**config.mk**
```make
export PLATFORM = asap7
export DESIGN_NAME = adma_cm_irq_ctrl_flat
export DESIGN_NICKNAME = d
export VERILOG_FILES = /design/src/rtl/adma_cm_irq_ctrl_if.sv /design/src/rtl/adma_cm_irq_ctrl.sv /design/src/flat_wrapper.sv
export SDC_FILE = /design/constraint.sdc
export NUM_CORES = 1
export LEC_CHECK = 0
export BUFFER_PORTS_ARGS = -buffer_cell BUFx4_ASAP7_75t_R
export CAP_MARGIN = 20
export CORE_UTILIZATION = 35
export CORNER = TC
export CTS_BUF_LIST = BUFx4_ASAP7_75t_R BUFx8_ASAP7_75t_R
export DETAILED_ROUTE_END_ITERATION = 10
export GPL_TIMING_DRIVEN = 0
export PLACE_DENSITY = 0.64
export SLEW_MARGIN = 20
export SYNTH_ARGS = -nofsm -noshare
export SYNTH_HDL_FRONTEND = slang
export SYNTH_SLANG_ARGS = --single-unit
```
**constraint.sdc**
```tcl
# times in ps, capacitances in fF
create_clock -name clk -period 290 [get_ports clk]
set_clock_uncertainty 5 [all_clocks]
set_input_delay 58 -clock clk [delete_from_list [all_inputs] [get_ports clk]]
set_output_delay 58 -clock clk [all_outputs]
set_load 10 [all_outputs]
```
**src/rtl/adma_cm_irq_ctrl_if.sv**
```systemverilog
`default_nettype none
// ============================================================================
// adma_cm_irq_ctrl_if : status/register-block side signals of the DMA
//                       channel interrupt controller.          Rev 1.0
// ============================================================================
interface adma_cm_irq_ctrl_if #(
    parameter int DMA_DESC_DEPTH = 4,
    parameter int COAL_CNT_W     = 8
);
    logic [DMA_DESC_DEPTH-1:0] xfer_done;
    logic [DMA_DESC_DEPTH-1:0] irq_en;
    logic [DMA_DESC_DEPTH-1:0] irq_clr;
    logic [COAL_CNT_W-1:0]     coal_thresh;
    logic [COAL_CNT_W-1:0]     coal_timeout;
    logic [DMA_DESC_DEPTH-1:0] irq_pending;
    logic [DMA_DESC_DEPTH-1:0] xfer_done_clear;
    logic                      irq;

    modport master (
        output xfer_done, irq_en, irq_clr, coal_thresh, coal_timeout,
        input  irq_pending, xfer_done_clear, irq
    );

    modport slave (
        input  xfer_done, irq_en, irq_clr, coal_thresh, coal_timeout,
        output irq_pending, xfer_done_clear, irq
    );
endinterface
`default_nettype wire

```
**src/rtl/adma_cm_irq_ctrl.sv**
```systemverilog
`default_nettype none
// ============================================================================
// adma_cm_irq_ctrl : per-channel DMA completion interrupt controller.
// Optional interrupt coalescing FSM enabled by defining ADMA_IRQ_COAL_EN.
// Rev 1.0
// ============================================================================
module adma_cm_irq_ctrl #(
    parameter int DMA_DESC_DEPTH = 4,
    parameter int COAL_CNT_W     = 8
) (
    input  wire logic            clk,
    input  wire logic            rst_n,
    adma_cm_irq_ctrl_if.slave    bus
);

    logic [DMA_DESC_DEPTH-1:0] r_done_q;
    logic [DMA_DESC_DEPTH-1:0] r_evt;
    logic [DMA_DESC_DEPTH-1:0] r_pending;
    logic [DMA_DESC_DEPTH-1:0] r_clr_q;

    // Events are registered before they reach the pending bits so that every
    // output is a pure register and done-to-pending latency is two edges.
    always_ff @(posedge clk or negedge rst_n) begin
        if (!rst_n) begin
            r_done_q  <= '0;
            r_evt     <= '0;
            r_pending <= '0;
            r_clr_q   <= '0;
        end else begin
            r_done_q  <= bus.xfer_done;
            r_evt     <= bus.xfer_done & ~r_done_q & bus.irq_en;
            r_pending <= (r_pending & ~bus.irq_clr) | r_evt;
            r_clr_q   <= bus.irq_clr;
        end
    end

    assign bus.irq_pending     = r_pending;
    assign bus.xfer_done_clear = r_clr_q;

`ifdef ADMA_IRQ_COAL_EN
    localparam int         POP_W   = $clog2(DMA_DESC_DEPTH + 1);
    localparam logic [1:0] S_IDLE  = 2'd0;
    localparam logic [1:0] S_ACCUM = 2'd1;
    localparam logic [1:0] S_FIRE  = 2'd2;

    logic [1:0]            r_state, w_state_nxt;
    logic [COAL_CNT_W-1:0] r_evt_cnt, w_evt_cnt_nxt;
    logic [COAL_CNT_W-1:0] r_timer, w_timer_nxt;
    logic [COAL_CNT_W-1:0] w_thresh_eff;
    logic [COAL_CNT_W-1:0] w_evt_base;
    logic [COAL_CNT_W-1:0] w_evt_sat;
    logic [COAL_CNT_W:0]   w_evt_sum;
    logic [POP_W-1:0]      w_evt_pop;
    logic                  w_fire_hit;
    logic                  w_irq;

    always_comb begin
        w_evt_pop = '0;
        for (int i = 0; i < DMA_DESC_DEPTH; i++) begin
            w_evt_pop = w_evt_pop + POP_W'(r_evt[i]);
        end
    end

    // Accumulate only while in a live ACCUM; every other path loads fresh.
    assign w_evt_base   = (r_state == S_ACCUM && r_pending != '0) ? r_evt_cnt : '0;
    assign w_evt_sum    = {1'b0, w_evt_base} + (COAL_CNT_W+1)'(w_evt_pop);
    assign w_evt_sat    = w_evt_sum[COAL_CNT_W] ? '1 : w_evt_sum[COAL_CNT_W-1:0];
    assign w_thresh_eff = (bus.coal_thresh == '0) ? COAL_CNT_W'(1) : bus.coal_thresh;
    assign w_fire_hit   = (r_evt_cnt >= w_thresh_eff) ||
                          ((bus.coal_timeout != '0) && (r_timer == bus.coal_timeout));

    always_ff @(posedge clk or negedge rst_n) begin
        if (!rst_n) begin
            r_state   <= S_IDLE;
            r_evt_cnt <= '0;
            r_timer   <= '0;
        end else begin
            r_state   <= w_state_nxt;
            r_evt_cnt <= w_evt_cnt_nxt;
            r_timer   <= w_timer_nxt;
        end
    end

    always_comb begin
        w_state_nxt   = r_state;
        w_evt_cnt_nxt = r_evt_cnt;
        w_timer_nxt   = r_timer;
        case (r_state)
            S_IDLE: begin
                if (r_evt != '0) begin
                    w_state_nxt   = S_ACCUM;
                    w_evt_cnt_nxt = w_evt_sat;
                    w_timer_nxt   = '0;
                end
            end
            S_ACCUM, S_FIRE: begin
                // An event racing the final clear restarts accumulation
                // instead of leaving a pending bit stranded in IDLE.
                if (r_pending == '0) begin
                    w_state_nxt   = (r_evt != '0) ? S_ACCUM : S_IDLE;
                    w_evt_cnt_nxt = w_evt_sat;
                    w_timer_nxt   = '0;
                end else if (r_state == S_ACCUM) begin
                    if (w_fire_hit) begin
                        w_state_nxt = S_FIRE;
                    end else begin
                        w_evt_cnt_nxt = w_evt_sat;
                        w_timer_nxt   = (r_timer == '1) ? r_timer : r_timer + 1'b1;
                    end
                end
            end
            default: begin
                w_state_nxt   = S_IDLE;
                w_evt_cnt_nxt = '0;
                w_timer_nxt   = '0;
            end
        endcase
    end

    always_comb begin
        w_irq = (r_state == S_FIRE);
    end

    assign bus.irq = w_irq;
`else
    logic r_irq;
    logic w_unused_coal;

    assign w_unused_coal = ^{bus.coal_thresh, bus.coal_timeout};

    always_ff @(posedge clk or negedge rst_n) begin
        if (!rst_n) begin
            r_irq <= 1'b0;
        end else begin
            r_irq <= |r_pending;
        end
    end

    assign bus.irq = r_irq;
`endif

endmodule
`default_nettype wire

```
**src/flat_wrapper.sv**
```systemverilog
// flat-port wrapper written by rule: the top's interface ports become plain ports
module adma_cm_irq_ctrl_flat 
#(
    parameter int DMA_DESC_DEPTH = 4,
    parameter int COAL_CNT_W     = 8
)
  (clk, rst_n, bus_xfer_done, bus_irq_en, bus_irq_clr, bus_coal_thresh, bus_coal_timeout, bus_irq_pending, bus_xfer_done_clear, bus_irq);
  adma_cm_irq_ctrl_if #(.DMA_DESC_DEPTH(DMA_DESC_DEPTH), .COAL_CNT_W(COAL_CNT_W)) bus_i ();
  input  wire logic clk;
  input  wire logic rst_n;
  input wire logic [$bits(bus_i.xfer_done)-1:0] bus_xfer_done;
  input wire logic [$bits(bus_i.irq_en)-1:0] bus_irq_en;
  input wire logic [$bits(bus_i.irq_clr)-1:0] bus_irq_clr;
  input wire logic [$bits(bus_i.coal_thresh)-1:0] bus_coal_thresh;
  input wire logic [$bits(bus_i.coal_timeout)-1:0] bus_coal_timeout;
  output wire logic [$bits(bus_i.irq_pending)-1:0] bus_irq_pending;
  output wire logic [$bits(bus_i.xfer_done_clear)-1:0] bus_xfer_done_clear;
  output wire logic [$bits(bus_i.irq)-1:0] bus_irq;
  assign bus_i.xfer_done = bus_xfer_done;
  assign bus_i.irq_en = bus_irq_en;
  assign bus_i.irq_clr = bus_irq_clr;
  assign bus_i.coal_thresh = bus_coal_thresh;
  assign bus_i.coal_timeout = bus_coal_timeout;
  assign bus_irq_pending = bus_i.irq_pending;
  assign bus_xfer_done_clear = bus_i.xfer_done_clear;
  assign bus_irq = bus_i.irq;
  adma_cm_irq_ctrl #(.DMA_DESC_DEPTH(DMA_DESC_DEPTH), .COAL_CNT_W(COAL_CNT_W)) u_core (.clk(clk), .rst_n(rst_n), .bus(bus_i));
endmodule
```
==> impl_metrics.csv, run 1 <==
group,metric,value,unit
detailed_routing,drt_iter0_markers,0,
floorplanning,core,21.6,sq um
cts,ctsHoldBuffers,0,
layout,layout.cells.non_filler,113,
timing,rsz0062_at_grt,"false",
cts,numCtsBuffers,3,
placed_design,gp_congestion,0.510,
timing,holdWs,2.46,ps
cts,htreeDepth,1,
timing,tns,0,ps
cts,cts_buffer_depth,2,
floorplanning,rows,17,
logic_synthesis,synthDistinctLibCells,7,
placed_design,dp_hpwl,88.2,um
layout,area_growth,54.7,%
logic_synthesis,synth.ff_latch_count,17,
hold_path,min-delay-path-class,"in -> async",
setup_path,reg2reg_from,"u_core.bus.irq_pending[0]$_DFF_PN0_",
pwr,total_power,0.126,mW
cts,cts_sinks,17,
floorplanning,die_area,45.4,sq um
detailed_routing,wl_m2,31,um
floorplanning,die_y,6.74,um
setup_path,cp.arrival,171,ps
setup_path,cp-start-kind,"flop",
timing,tightest_slew,40.8,ps
setup_path,crit_start,"u_core.bus.irq_pending[0]$_DFF_PN0_",
cts,cts_tree,"done",
pwr,power_frac_clock,32.5,%
floorplanning,die_w,6.74,um
setup_path,critPathRequiredTime,227,ps
grt,grt_pass1_wl,178,um
pwr,sw_frac_of_total,32.1,%
setup_path,cp-end-kind,"output port",
floorplanning,start_util,36.4,%
timing,clock.fmax,4.27,GHz
detailed_routing,routed-wl-m4,23,um
setup_path,r2r_slack,166,ps
pwr,p_leak,7.15,nW
layout,n_antenna_cell,0,
logic_synthesis,synthCells,37,
setup_path,cp_slowest_cell,"DFFASRHQNx1",
placed_design,numPortBuffers,22,
cts,clk_latency,51,ps
timing,finalHoldViolCount,0,
grt,grt_pass1_vias,475,
detailed_routing,drtAntennaViolNets,0,
cts,path_clk_slew,20,ps
placed_design,placed_cell_area,11.8,sq um
layout,drive_gt1_share,34.2,%
timing,fin_crit_sh,80.8,%
timing,final_max_slew_viol_count,0,
pwr,ir_drop,2940,uV
cts,root_buffer,"BUFx4",
logic_synthesis,yosys_warnings,1,
grt,grt_util_all_layers,3.42,%
setup_path,r2r_cells,2,
outcome,status,"finished clean",
timing,setup_viol,0,
detailed_routing,wl_m3,40,um
detailed_routing,avgViaCountPerCell,4.10,
logic_synthesis,ys_seq_area_share,82.0,%
pwr,cell_internal_pwr,0.0852,mW
setup_path,cp_slowest_stage_delay,71,ps
pwr,combPwrFrac,21.5,%
detailed_routing,drcViolationCount,0,
grt,grt_start_max_net_pins,18,
floorplanning,io_pins,39,
setup_path,path_class,"reg -> out",
setup_path,crit_path_max_fanout,3,
setup_path,reg2reg_to,"u_core.bus.irq$_DFF_PN0_",
setup_path,cp_cell_sequence,"INVx1 > BUFx4",
grt,grt_overflow,0,
logic_synthesis,syn_avg_cell_area,0.212,sq um
detailed_routing,wl_per_cell,0.938,um
timing,min_period,234,ps
timing,slew_headroom,87.3,%
logic_synthesis,netlist_area,7.86,sq um
job,cap_violations,0,
pwr,pwr-share-seq,46.0,%
layout,design_area,12.2,sq um
pwr,p_sw,0.0403,mW
placed_design,post-place-cells,109,
detailed_routing,drt_first_pass_iters,1,
cts,cts_setup_buffers,0,
detailed_routing,drt-total-wl,106,um
detailed_routing,vias,463,
layout,fin_nets,110,
pwr,p_per_area,10300,nW/um^2
cts,cts_resized,0,
==> layout make-up <==
type	count	area, sq um
multi-input cells	9	0.919
clock buffers	3	0.306
fillers	114	9.40
clock inverters	1	0.0583
well taps	34	0.991
repair buffers	22	2.25
inverters	10	0.452
flip-flops and latches	17	6.44
tie cells	17	0.744
==> sequential cells by signal, indices dropped and copies added, names as in the netlist <==
| name | cells |
|---|---|
| u_core.r_done_q | 4 |
| u_core.bus.irq_pending | 4 |
| u_core.r_evt | 4 |
| u_core.bus.xfer_done_clear | 4 |
| u_core.bus.irq | 1 |
==> through the flow <==
stage	setup WS [ps]	utilization, %
after floorplan	112	-
after global placement	111	54.7
after detailed placement	111	54.7
after CTS	54.3	56.4
after global routing	50.6	56.4
final	55.6	56.4
==> synth_stat cells <==
library cell / instances / area [sq um]
INVx2: 1 / 0.0583
INVx1: 9 / 0.394
OAI21x1: 4 / 0.467
DFFASRHQNx1: 17 / 6.44
TIEHIx1: 1 / 0.0437
AND3x1: 4 / 0.350
AND4x1: 1 / 0.102
==> metal layers <==
layer  GRT usage (%)  part of all wire, %
M2              4.74                   29
M6                 0                    0
M5              3.28                   10
M4              3.79                   22
M7                 0                    0
M3              5.64                   38
==> layout by cell type (no fill, tap or decap) <==
| cell | count |
|---|---|
| AND4x1 | 1 |
| AND3x1 | 4 |
| BUFx4 | 25 |
| OAI21x1 | 4 |
| INVx1 | 9 |
| DFFASRHQNx1 | 17 |
| TIEHIx1 | 17 |
| INVx2 | 2 |
==> worst max-delay path by stage <==
stage | end | cells past startpoint
final | bus_irq_pending[0] | 2
after floorplan | bus_irq_pending[3] | 1
after CTS | bus_irq_pending[0] | 2
after global placement | bus_irq_pending[0] | 2
after global routing | bus_irq_pending[0] | 2
after detailed placement | bus_irq_pending[0] | 2
==> power groups by stage <==
stage	clock network [mW]	logic, mW	registers (mW)
global route	0.0436	0.0279	0.0580
CTS	0.0411	0.0272	0.0578
finish	0.0408	0.0270	0.0577
floorplan	0	0.0154	0.0588
detailed placement	0	0.0271	0.0592
global placement	0	0.0270	0.0591
==> critical path: cells and delay by family (launching register included) <==
kind,cells,cell delay (ps)
DFF,1,71
buffers and inverters,2,50
==> logic make-up (layout without fill, tap and decap cells) <==
kind of cell	count (synthesis)	count (layout)	synth area share, %
other cells	1	17	0.557
compound gates	4	4	5.94
buf+inv	10	36	5.75
flops	17	17	82.0
simple gates	5	5	5.75
No activity file was read; power rests on OpenSTA's default activity.
==> inputs of run 2 (changes only) <==
--- a/config.mk
+++ b/config.mk
@@ -12,7 +12,7 @@
 export CTS_BUF_LIST = BUFx4_ASAP7_75t_R BUFx8_ASAP7_75t_R
 export DETAILED_ROUTE_END_ITERATION = 10
 export GPL_TIMING_DRIVEN = 0
-export PLACE_DENSITY = 0.64
+export PLACE_DENSITY = 0.67
 export SLEW_MARGIN = 20
 export SYNTH_ARGS = -nofsm -noshare
 export SYNTH_HDL_FRONTEND = slang
==> constraint.sdc (replaced) <==
# times in ps, capacitances in fF
create_clock -name clk -period 190 [get_ports clk]
set_clock_uncertainty 5 [all_clocks]
set_input_delay 38 -clock clk [delete_from_list [all_inputs] [get_ports clk]]
set_output_delay 38 -clock clk [all_outputs]
set_load 10 [all_outputs]
==> run 2 against run 1 <==
Against the previous run:
- the flow now finishes with violations (negative setup slack)
- setup slack worse by 64 ps
- register-to-register slack worse by 120 ps
- cell count is 14% higher
- power is 67% higher
- design area is 14% higher
- clock power is 67% higher
- wire length is 9.4% higher
- via count is 13% higher
- hold slack better by 1.7 ps
- combinational power is 100% higher
- die area stayed put
- critical path type unchanged
- critical endpoint is now bus_irq_pending[3]
==> impl_metrics.csv, run 2 (same netlist as run 1, synthesis figures left out) <==
group,metric,value,unit
timing,fin_crit_sh,104,%
grt,grt_pass1_wl,210,um
floorplanning,die_w,6.74,um
timing,finalHoldViolCount,0,
floorplanning,io_pins,39,
setup_path,worst-path-buf-inv,2,
timing,clock.fmax,5.04,GHz
outcome,status,"finished with violations",
detailed_routing,drt-total-wl,116,um
layout,area_growth,76.1,%
detailed_routing,drcViolationCount,0,
placed_design,gp_congestion,0.501,
setup_path,cp.arrival,155,ps
pwr,p_per_area,15100,nW/um^2
floorplanning,die_area,45.4,sq um
job,cap_violations,0,
cts,path_clk_slew,19,ps
setup_path,cp-start-kind,"flop",
floorplanning,rows,17,
detailed_routing,wl_per_cell,0.899,um
timing,rsz0062_at_grt,"true",
setup_path,cp_cell_sequence,"INVx1 > BUFx6f",
detailed_routing,drt_iter0_markers,5,
placed_design,dp_hpwl,90.3,um
detailed_routing,routed-wl-m4,21,um
grt,grt_util_all_layers,3.90,%
placed_design,post-place-ws,31.1,ps
detailed_routing,wl_m2,35,um
cts,numCtsBuffers,3,
cts,cts_buffer_depth,2,
timing,setup_ws,-8.45,ps
cts,root_buffer,"BUFx4",
cts,htreeDepth,1,
setup_path,crit_family,"flip-flops",
pwr,ir_drop,5570,uV
detailed_routing,vias,525,
floorplanning,die_y,6.74,um
timing,setup_viol,4,
detailed_routing,wl_m3,51,um
timing,slew_headroom,84.2,%
hold_path,min-delay-path-class,"in -> reg",
layout,fin_nets,126,
layout,num-fill-cells,116,
placed_design,numPortBuffers,22,
outcome,violations,"negative setup slack",
detailed_routing,drt_first_pass_iters,2,
timing,tightest_slew,50.5,ps
cts,cts_tree,"done",
setup_path,cp_slowest_stage_delay,63,ps
grt,grt_start_max_net_pins,13,
timing,min_period,198,ps
floorplanning,core,21.6,sq um
setup_path,critPathRequiredTime,147,ps
layout,n_antenna_cell,0,
floorplanning,start_util,36.4,%
setup_path,crit_path_max_fanout,2,
layout,fin_util,64.2,%
setup_path,cp-end-kind,"output port",
cts,cts_sinks,17,
timing,tns,-23.9,ps
grt,grt_overflow,0,
detailed_routing,avgViaCountPerCell,4.07,
setup_path,path_class,"reg -> out",
cts,clk_latency,50,ps
timing,final_max_slew_viol_count,0,
layout,final_cell_mix,"BUFx4, DFFASRHQNx1, TIEHIx1, BUFx2",
detailed_routing,drtAntennaViolNets,0,
pwr,p_leak,9.51,nW
layout,drive_gt1_share,45.3,%
setup_path,cp_slowest_cell,"DFFASRHQNx1",
grt,grt_pass1_vias,546,
run 2: cell types whose count changed in the layout (fill, tap and decap cells not counted), sizes merged:
| cell | previous run | this run |
|---|---|---|
| INV | 11 | 10 |
| BUF | 25 | 42 |
run 2: per-layer routing:
metal	share of wire, %	GRT usage, %
M2	30	6.30
M3	44	6.89
M4	18	3.98
M5	6.0	2.49
M6	0	0
M7	0	0
run 2: layout make-up:
class                           instances  area (sq um)  share of cell area [%]
Clock buffer                            4         0.408                    2.95
Tie cell                               17         0.744                    5.37
Multi-Input combinational cell          9         0.919                    6.64
Tap cell                               34         0.991                    7.17
Sequential cell                        17          6.44                    46.6
Inverter                               10         0.452                    3.27
Timing Repair Buffer                   38          3.88                    28.0
run 2: power by group:
| group | switching [mW] | internal, mW |
|---|---|---|
| logic | 0.0294 | 0.0245 |
| registers | 0.00256 | 0.0847 |
| clock network | 0.0305 | 0.0378 |
| total | 0.0625 | 0.147 |
run 2: worst reg2reg max path, delay by kind of cell, from the launching register on:
kind / cells / stage delay (ps)
AND/OR/NAND/NOR: 1 / 19
buffers and inverters: 3 / 48
flip-flops: 1 / 62
run 2: what timing repair did:
item,4_1_cts,5_1_grt
hold endpoints to repair,29,0
setup endpoints to repair,9,9
hold buffers,11,0
pin swaps,0,0
resized for setup,18,0
setup buffers,4,1
cloned,0,0
run 2: per-stage QoR:
| stage | hold WS [ps] | instances | total power, mW | cell area, sq um |
|---|---|---|---|---|
| after floorplan | 11.8 | 53 | 0.113 | 8.56 |
| after global placement | 41.0 | 109 | 0.131 | 11.8 |
| after detailed placement | 41.0 | 109 | 0.132 | 11.8 |
| after CTS | 4.12 | 128 | 0.210 | 13.7 |
| after global routing | 2.20 | 129 | 0.216 | 13.8 |
| final | 4.20 | 129 | 0.209 | 13.8 |
run 2: final timing paths:
| path | from | endpoint | slack, ps | cells after the start |
|---|---|---|---|---|
| setup reg to reg | u_core.bus.irq_pending[2]$_DFF_PN0_ | u_core.bus.irq$_DFF_PN0_ | 42 | 4 |
| min in group asynchronous | rst_n | u_core.bus.irq$_DFF_PN0_ | 9 | 3 |
| hold / removal | bus_irq_en[1] | u_core.r_evt[1]$_DFF_PN0_ | 4 | 2 |
| hold reg to reg | u_core.r_evt[3]$_DFF_PN0_ | u_core.bus.irq_pending[3]$_DFF_PN0_ | 45 | 1 |
| max in group asynchronous | rst_n | u_core.r_evt[0]$_DFF_PN0_ | 120 | 4 |
| setup / recovery | u_core.bus.irq_pending[3]$_DFF_PN0_ | bus_irq_pending[3] | -8 | 2 |
==> inputs of run 3 (changes only) <==
--- a/config.mk
+++ b/config.mk
@@ -13,6 +13,7 @@
 export DETAILED_ROUTE_END_ITERATION = 10
 export GPL_TIMING_DRIVEN = 0
 export PLACE_DENSITY = 0.67
+export SKIP_CTS_REPAIR_TIMING = 1
 export SLEW_MARGIN = 20
 export SYNTH_ARGS = -nofsm -noshare
 export SYNTH_HDL_FRONTEND = slang
==> run 3 against run 2 <==
Against the previous run:
- the flow still finishes with violations (negative setup slack)
- register-to-register slack better by 15 ps
- via count shrank 1.1%
- fmax is 2.4% lower
- core utilization down 0.41 points
- combinational power is 2% lower
- sequential power hardly changed
- design area is 0.63% lower
- largest power group unchanged
==> impl_metrics.csv, run 3 (same netlist as run 1, synthesis figures left out) <==
group,metric,value,unit
timing,fin_crit_sh,107,%
setup_path,cp_slowest_stage_delay,67,ps
timing,slew_headroom,87.8,%
outcome,status,"finished with violations",
timing,setup_viol,4,
timing,final_max_slew_viol_count,0,
floorplanning,die_w,6.74,um
detailed_routing,wl_per_cell,0.906,um
layout,n_antenna_cell,0,
grt,grt_pass1_wl,185,um
layout,fin_nets,125,
job,cap_violations,0,
layout,drive_gt1_share,44.7,%
grt,grt_start_max_net_pins,18,
grt,grt_overflow,0,
floorplanning,die_area,45.4,sq um
placed_design,gp_congestion,0.501,
setup_path,cp-end-kind,"output port",
placed_design,dp_hpwl,90.3,um
timing,clock.fmax,4.92,GHz
cts,cts_tree,"done",
detailed_routing,wl_m3,50,um
timing,rsz0062_at_grt,"true",
timing,finalHoldViolCount,0,
outcome,violations,"negative setup slack",
cts,root_buffer,"BUFx4",
layout,area_growth,74.9,%
detailed_routing,drt-total-wl,116,um
setup_path,crit_family,"flip-flops",
pwr,p_leak,9.38,nW
layout,final_cell_mix,"BUFx4, DFFASRHQNx1, TIEHIx1, BUFx2",
detailed_routing,drt_iter0_markers,5,
cts,htreeDepth,1,
placed_design,post-place-ws,31.1,ps
setup_path,crit_path_max_fanout,3,
setup_path,critPathRequiredTime,147,ps
setup_path,cp.arrival,160,ps
timing,setup_ws,-13.3,ps
setup_path,cp_cell_sequence,"INVx1 > BUFx6f",
cts,clk_latency,50,ps
floorplanning,io_pins,39,
timing,tightest_slew,39.0,ps
floorplanning,die_y,6.74,um
setup_path,path_class,"reg -> out",
floorplanning,rows,17,
setup_path,cp-start-kind,"flop",
placed_design,numPortBuffers,22,
timing,tns,-29.4,ps
detailed_routing,wl_m2,38,um
grt,grt_util_all_layers,3.51,%
floorplanning,core,21.6,sq um
setup_path,worst-path-buf-inv,2,
floorplanning,start_util,36.4,%
cts,cts_buffer_depth,2,
grt,grt_pass1_vias,484,
detailed_routing,routed-wl-m4,19,um
timing,min_period,203,ps
detailed_routing,drtAntennaViolNets,0,
detailed_routing,drt_first_pass_iters,2,
timing,holdWs,4.29,ps
detailed_routing,drcViolationCount,0,
cts,path_clk_slew,19,ps
pwr,p_per_area,15200,nW/um^2
detailed_routing,vias,519,
pwr,ir_drop,5420,uV
cts,numCtsBuffers,3,
cts,cts_sinks,17,
hold_path,min-delay-path-class,"in -> reg",
setup_path,cp_slowest_cell,"DFFASRHQNx1",
detailed_routing,avgViaCountPerCell,4.05,
==> run 3: cell types whose count changed in the layout (fill, tap and decap cells not counted), sizes merged <==
| cell | delta |
|---|---|
| BUF | -1 |
==> run 3: power breakdown <==
group	internal (mW)	switching, mW
combinational	0.0239	0.0291
sequential	0.0847	0.00268
clock	0.0378	0.0304
total	0.146	0.0622
==> run 3: routing by layer <==
| layer | share of wire (%) | track usage, % |
|---|---|---|
| M2 | 33 | 5.31 |
| M3 | 43 | 5.42 |
| M4 | 16 | 4.28 |
| M5 | 6.9 | 2.99 |
| M6 | 0 | 0 |
| M7 | 0 | 0 |
==> run 3: layout make-up <==
| class | instances | area, sq um |
|---|---|---|
| Fill cell | 119 | 7.81 |
| Inverter | 10 | 0.452 |
| Tap cell | 34 | 0.991 |
| Multi-Input combinational cell | 9 | 0.919 |
| Timing Repair Buffer | 37 | 3.79 |
| Tie cell | 17 | 0.744 |
| Clock buffer | 4 | 0.408 |
| Sequential cell | 17 | 6.44 |
==> run 3: path summary, 6_finish.rpt <==
path                                                startpoint                                      end  slack, ps  cells past startpoint
setup / recovery           u_core.bus.irq_pending[3]$_DFF_PN0_                       bus_irq_pending[3]        -13                      2
hold / removal                                   bus_irq_en[1]                u_core.r_evt[1]$_DFF_PN0_          4                      2
setup reg to reg           u_core.bus.irq_pending[1]$_DFF_PN0_                 u_core.bus.irq$_DFF_PN0_         57                      3
hold reg to reg                      u_core.r_evt[3]$_DFF_PN0_      u_core.bus.irq_pending[3]$_DFF_PN0_         45                      1
max in group asynchronous                                rst_n  u_core.bus.xfer_done_clear[1]$_DFF_PN0_        121                      4
min in group asynchronous                                rst_n                u_core.r_evt[0]$_DFF_PN0_         11                      3
==> run 3: worst reg2reg max path, stage by stage, from the launching register on <==
cell         delay, ps
DFFASRHQNx1         62
BUFx3               24
AND4x1              18
INVx2                7
==> run 3: stage by stage <==
| step | power (mW) | util (%) | cells | area (sq um) |
|---|---|---|---|---|
| global route | 0.215 | 63.8 | 128 | 13.7 |
| detailed placement | 0.132 | 54.7 | 109 | 11.8 |
| CTS | 0.199 | 56.6 | 113 | 12.2 |
| global placement | 0.131 | 54.7 | 109 | 11.8 |
| finish | 0.209 | 63.8 | 128 | 13.7 |
| floorplan | 0.113 | - | 53 | 8.56 |
